==> src/rtl/mips_core_pkg.sv <==
// Shared constants and types for the elastic pipeline stage.
package mips_core_pkg;

  localparam int unsigned WIDTH_MIN = 1;
  localparam int unsigned WIDTH_MAX = 256;
  localparam int unsigned DEPTH_MIN = 1;
  localparam int unsigned DEPTH_MAX = 8;

  // Occupancy status of a buffered stage
  typedef enum logic [1:0] {
    OCC_EMPTY   = 2'd0,
    OCC_PARTIAL = 2'd1,
    OCC_FULL    = 2'd2
  } occ_status_e;

  // Pointer width; a single-entry buffer still gets a 1-bit pointer
  function automatic int unsigned addr_width(input int unsigned depth);
    return (depth > 1) ? $clog2(depth) : 1;
  endfunction

endpackage

==> src/rtl/pipe_elastic_mem.sv <==
// Storage array for the elastic stage: one write port, async read, sync clear.
module pipe_elastic_mem
  import mips_core_pkg::*;
#(
  parameter int unsigned WIDTH = 32,
  parameter int unsigned DEPTH = 2,
  parameter int unsigned AW    = addr_width(DEPTH)
) (
  input  logic          clk,
  input  logic          i_clear,
  input  logic          i_we,
  input  logic [AW-1:0] i_waddr,
  input  logic [WIDTH-1:0] i_wdata,
  input  logic [AW-1:0] i_raddr,
  output logic [WIDTH-1:0] o_rdata
);

  logic [WIDTH-1:0] r_mem [DEPTH];

  // Clear has priority over write
  always_ff @(posedge clk) begin
    if (i_clear) begin
      for (int unsigned i = 0; i < DEPTH; i++) begin
        r_mem[i] <= '0;
      end
    end else if (i_we) begin
      r_mem[i_waddr] <= i_wdata;
    end
  end

  assign o_rdata = r_mem[i_raddr];

endmodule

==> src/rtl/pipe_elastic_stage.sv <==
// Elastic pipeline stage: in-order circular buffer with registered handshakes.
module pipe_elastic_stage
  import mips_core_pkg::*;
#(
  parameter int unsigned WIDTH          = 32,
  parameter int unsigned DEPTH          = 2,
  parameter int unsigned CLEAR_ON_FLUSH = 1
) (
  input  logic                       clk,
  input  logic                       rst,
  input  logic                       i_flush,
  input  logic                       i_valid,
  output logic                       o_ready,
  input  logic [WIDTH-1:0]           i_data,
  output logic                       o_valid,
  input  logic                       i_ready,
  output logic [WIDTH-1:0]           o_data,
  output logic [$clog2(DEPTH+1)-1:0] o_count
);

  localparam int unsigned AW = addr_width(DEPTH);
  localparam int unsigned CW = $clog2(DEPTH + 1);

  if (WIDTH < WIDTH_MIN || WIDTH > WIDTH_MAX) begin : g_bad_width
    $error("pipe_elastic_stage: WIDTH %0d out of range", WIDTH);
  end
  if (DEPTH < DEPTH_MIN || DEPTH > DEPTH_MAX) begin : g_bad_depth
    $error("pipe_elastic_stage: DEPTH %0d out of range", DEPTH);
  end
  if (CLEAR_ON_FLUSH > 1) begin : g_bad_clear
    $error("pipe_elastic_stage: CLEAR_ON_FLUSH must be 0 or 1");
  end

  logic [AW-1:0]    r_rd_ptr;
  logic [AW-1:0]    r_wr_ptr;
  logic [CW-1:0]    r_count;
  occ_status_e      w_status;
  logic             w_push;
  logic             w_pop;
  logic             w_mem_clear;
  logic             w_mem_we;
  logic [WIDTH-1:0] w_rdata;

  // Status derived from registered occupancy only
  always_comb begin
    w_status = OCC_PARTIAL;
    if (r_count == '0) begin
      w_status = OCC_EMPTY;
    end else if (r_count == CW'(DEPTH)) begin
      w_status = OCC_FULL;
    end
  end

  assign o_ready = (w_status != OCC_FULL);
  assign o_valid = (w_status != OCC_EMPTY);
  assign o_count = r_count;
  assign o_data  = o_valid ? w_rdata : '0;

  assign w_push = i_valid && o_ready;
  assign w_pop  = o_valid && i_ready;

  // Reset overrides flush, flush overrides the datapath write
  assign w_mem_clear = rst || (i_flush && (CLEAR_ON_FLUSH != 0));
  assign w_mem_we    = w_push && !rst && !i_flush;

  // Pointer and occupancy update; explicit wrap handles non-power-of-two depths
  always_ff @(posedge clk) begin
    if (rst || i_flush) begin
      r_rd_ptr <= '0;
      r_wr_ptr <= '0;
      r_count  <= '0;
    end else begin
      if (w_push) begin
        r_wr_ptr <= (r_wr_ptr == AW'(DEPTH - 1)) ? '0 : r_wr_ptr + AW'(1);
      end
      if (w_pop) begin
        r_rd_ptr <= (r_rd_ptr == AW'(DEPTH - 1)) ? '0 : r_rd_ptr + AW'(1);
      end
      if (w_push && !w_pop) begin
        r_count <= r_count + CW'(1);
      end else if (w_pop && !w_push) begin
        r_count <= r_count - CW'(1);
      end
    end
  end

  pipe_elastic_mem #(
    .WIDTH (WIDTH),
    .DEPTH (DEPTH),
    .AW    (AW)
  ) u_mem (
    .clk     (clk),
    .i_clear (w_mem_clear),
    .i_we    (w_mem_we),
    .i_waddr (r_wr_ptr),
    .i_wdata (i_data),
    .i_raddr (r_rd_ptr),
    .o_rdata (w_rdata)
  );

endmodule
==> config.mk <==
export PLATFORM = asap7
export DESIGN_NAME = pipe_elastic_stage
export DESIGN_NICKNAME = d
export VERILOG_FILES = /design/src/rtl/mips_core_pkg.sv /design/src/rtl/pipe_elastic_mem.sv /design/src/rtl/pipe_elastic_stage.sv
export SDC_FILE = /design/constraint.sdc
export NUM_CORES = 1
export LEC_CHECK = 0
export ABC_AREA = 0
export BUFFER_PORTS_ARGS = -buffer_cell BUFx2_ASAP7_75t_R
export CORE_MARGIN = 1
export CORE_UTILIZATION = 55
export CORNER = TC
export CTS_BUF_LIST = BUFx16f_ASAP7_75t_R
export DETAILED_ROUTE_END_ITERATION = 6
export GPL_ROUTABILITY_DRIVEN = 0
export PLACE_DENSITY = 0.87
export SYNTH_ARGS = -nofsm -noshare
export SYNTH_HDL_FRONTEND = slang
export SYNTH_SLANG_ARGS = --single-unit
==> constraint.sdc <==
# times in ps, capacitances in fF
create_clock -name clk -period 240 [get_ports clk]
set_clock_uncertainty 5 [all_clocks]
set_input_delay 24 -clock clk [delete_from_list [all_inputs] [get_ports clk]]
set_output_delay 24 -clock clk [all_outputs]
set_load 1 [all_outputs]
Word level (Yosys, flattened, before mapping)
Memory sizes are Yosys's and may differ from the RTL's. A register that Yosys moved wholly into a read port is not among the register bits.
Cells that the tools add are included.
- $add $sub $neg: 4
- equality and inequality tests: 2
- muxes and demuxes: 17
- reduce and logical (&&, ||, !) cells: 15
- operators with widths (operator ; number):
    two-way mux 32 bit ; 2
    OR reduction 32 bit ; 1
    two-way mux 1 bit ; 11
    two-way mux 2 bit ; 4
    logical AND 1 bit ; 6
    logical NOT 1 bit ; 4
    nonzero test 2 bit ; 2
    adder 1 bit (second input constant) ; 2
    adder 2 x 1 -> 2 bit (second input constant) ; 1
    equality test 2 bit (second input constant) ; 1
    logical NOT 2 bit ; 1
    inequality test 2 bit (second input constant) ; 1
    subtractor 2 x 1 -> 2 bit (second input constant) ; 1
    logical OR 1 bit ; 1
- register bits after elaboration: 4
- memory bits (writable): 64
- input port bits: 37
- output and inout bits: 36
- word-level logic and storage cells: 42
- memories: 1
- memories (memory ; words ; bits a word ; rd ports ; clocked after memory_dff ; wr ports ; RTL line ; text):
    u_mem.r_mem ; 2 ; 32 ; 1 ; 1 ; 2 ; pipe_elastic_mem.sv:18 ; logic [WIDTH-1:0] r_mem [DEPTH];

Logic depth before layout (Yosys ltp)
- depth after elaboration: 12
- gate-level depth with buffers: 6
- mapped depth without buffers: 4

By module
A second synthesis with hierarchy kept.
- cells, all modules: 390
- area, all modules: 49.120 µm²
- modules (own cells, without submodules) (module ; times used ; cells an instance ; area each (µm²) ; sequential area each (µm²)):
    pipe_elastic_mem ; 1 ; 323 ; 42.092 ; 18.662
    pipe_elastic_stage ; 1 ; 67 ; 7.028 ; 1.166

Worst setup path after synthesis
OpenSTA, ideal clock, no wires.
- path type: flip-flop to flip-flop
- start point: register r_count[0] (netlist: o_count[0])
- end point: memory u_mem.r_mem[0][10]
- library setup time: 18.2 ps
- arrival: 187.7 ps
- required time: 216.8 ps
- slack: 29.1 ps
- stages on the path, launching flop included: 7
- path buffers: 2
- period minus slack after synthesis: 210.9 ps
- cells stage by stage: DFFHQNx1 BUFx6f INVx6 OA21x2 AND3x2 BUFx6f AO22x2
- RTL lines (what ; RTL line ; text):
    start, declared ; pipe_elastic_stage.sv:36 ; logic [CW-1:0] r_count;
    start signal, assigned ; pipe_elastic_stage.sv:80 ; r_count <= r_count + CW'(1);
    start signal, assigned ; pipe_elastic_stage.sv:82 ; r_count <= r_count - CW'(1);
    end, declared ; pipe_elastic_mem.sv:18 ;

==> out/results.ini <==
[clock_tree]
cts_tree=done
cts_buffers=9
htreeDepth=3
cts_buffer_depth=2
cts.clk_slew.worst_paths_ps=11
clock-root-buffer=BUFx16f
clock_latency_ps=47
cts_sinks=69

[synthesis]
syn-cell-area_sq_um=43.9
synth_fp_nets=352
synth_top_area_frac=0.458
synthTopCellsByArea=DFFHQNx1 46%, AO22x2 20%, OA211x2 8.8%
synth_seq_cells=69
postSynthAreaPerCell_sq_um=0.139
syn_inst=315
yosys.area.top_type=DFFHQNx1
yosysSeqAreaShare=0.458
yosysWarnings=1
synthDistinctLibCells=22

[grt]
grt_max_degree=33
grt-ovfl-total=0
grt_pass1_wl_mm=1.43
grt_pass1_vias=3178
gr-usage-all-layers=0.0923

[timing]
fin_ws_ps=-10.3
fin_crit_ps=250
max-slew-margin-rel=0.823
rsz0062_at_grt=true
tns_ps=-220
setup_viol=32
worstMarginPinSlew_ps=56.7
fin_crit_sh=1.04
slew_violations=0
hold_violations=0
fmax_mhz=3990

[routing]
routedWlPerCell_um=1.82
drtAntennaViolNets=0
firstDrtPassIters=4
drc_errors=0
via_count=3224
vias_per_cell=6.57
first_iter_violations=44
wl_um=892

[power]
clkPwrFrac=0.504
p_total_uw=870
p_int_uw=684
combPwrFrac=0.082
irDropWorstVdd_mv=7.39
swShare=0.213
power.leakage_uw=0.0581
netSwitchingPower_uw=186
seq_power_share=0.414
powerDensity_nw_per_um2=15300

[floorplan]
boundaryPins=73
dieArea_sq_um=120
core-area_sq_um=76.5
die_w_um=10.9
num_rows=32
die_h_um=10.9
start_util=0.574

[finish]
drive_above_1_share=0.569
n_antenna_cell=0
layout_common_cells=104 x BUFx2, 69 x INVx1, 67 x DFFHQNx1
regArea_sq_um=20.1
n_fill_cell=354
syn_to_final_growth_pct=29.3
design_area_sq_um=56.8
layout_commonest_cell=BUFx2
fin_nets=459
multi_input_area_sq_um=18.4

[worst_setup_path]
path_delay_family=flip-flops
max_stage_delay_ps=60
crit_chain=BUFx10 -> NAND2x1 -> OA211x2 -> BUFx2
crit_fanout=32
crit_arrival_ps=221
startpoint_type=flip-flop
path_buf_inv=2
cp_slowest_cell=DFFHQNx2
crit_type=reg2out
worstPathRequired_ps=211
cp-end-kind=output pin

[placed_design]
hpwl_um=589
preCtsSetupSlack_ps=16.9
portBuffers=72
place_area_sq_um=50.5

[min_path]
holdCritPathClass=in2reg

[outcome]
violations=negative setup slack
outcome=finished with violations

[flow_run]
max_cap_viol_count=0

[cell families (layout without fill, tap and decap cells)]
family                 count (synthesis)  after routing  synth area share
buffers and inverters                 92            204             0.123
AND/OR/NAND/NOR                       47             47            0.0947
AO/OA/AOI/OAI                        106            106             0.321
XOR/XNOR                               1              1           0.00365
flip-flops                            69             69             0.458
[routing by layer]
layer | up-vias | GRT usage | wire [um]
M1 | 1282 | - | -
M4 | 54 | 0.0362 | 83
M6 | 0 | 0 | 0
M3 | 190 | 0.190 | 450
M5 | 0 | 0.0359 | 39
M7 | - | 0 | 0
M2 | 1698 | 0.188 | 319
[power groups by stage]
stage          Clock (uW)  Combinational (uW)  Sequential [uW]
2_1_floorplan           0                39.7              367
3_5_place_dp            0                60.0              368
5_1_grt               452                74.3              360
4_1_cts               440                70.5              360
3_3_place_gp            0                59.2              368
6_report              438                71.3              360
[cell type report]
type,count,area share
Sequential cell,69,0.355
Multi-Input combinational cell,154,0.324
Timing Repair Buffer,119,0.171
Clock buffer,10,0.0565
Inverter,69,0.0547
Tap cell,64,0.0329
Clock inverter,6,0.00591
[state kept, by name, indices dropped and copies added, names as in the netlist, named ones only]
register / flops
u_mem.r_mem: 64
o_count: 2
r_rd_ptr: 1
r_wr_ptr: 1
[final timing paths]
kind,from,to,slack (ps),cells after the start
setup / recovery,flip-flop,o_data[15],-10,4
hold / removal,i_data[31],u_mem.r_mem[0][31]$_SDFFCE_PN0P_,10,3
setup reg to reg,o_count[0]$_SDFFE_PP0P_,u_mem.r_mem[0][12]$_SDFFCE_PN0P_,11,6
hold reg to reg,u_mem.r_mem[1][19]$_SDFFCE_PN0P_,u_mem.r_mem[1][19]$_SDFFCE_PN0P_,62,2
[stage by stage]
stage | std cells | hold slack, ps | utilization
2_1_floorplan | 315 | 25.6 | -
6_report | 491 | 10.4 | 0.742
5_1_grt | 491 | 9.59 | 0.742
3_5_place_dp | 441 | 43.8 | 0.659
4_1_cts | 491 | 8.92 | 0.741
3_3_place_gp | 441 | 43.4 | 0.659
[Yosys cell counts]
cell and number:
AND2x2 5, AND3x1 2, AND3x2 2, AND4x1 1, AO21x1 2, AO221x1 1, AO22x1 4, AO22x2 60
AOI21x1 1, BUFx2 10, BUFx3 6, BUFx6f 7, DFFHQNx1 69, INVx1 67, INVx2 1, INVx6 1
NAND2x1 34, NOR2x1 2, OA211x2 33, OA21x2 5, OR3x1 1, XNOR2x2 1
[worst min-delay path, delay by kind of cell]
kind / cells / cell delay (ps)
buf+inv: 2 / 33
compound gates: 1 / 18
[repair_timing]
action,CTS,global route
resized for setup,4,3
hold endpoints to repair,64,0
setup buffers,2,0
endpoints found under the setup margin,32,32
hold buffers,32,0
(Power assumes the default switching activity.)
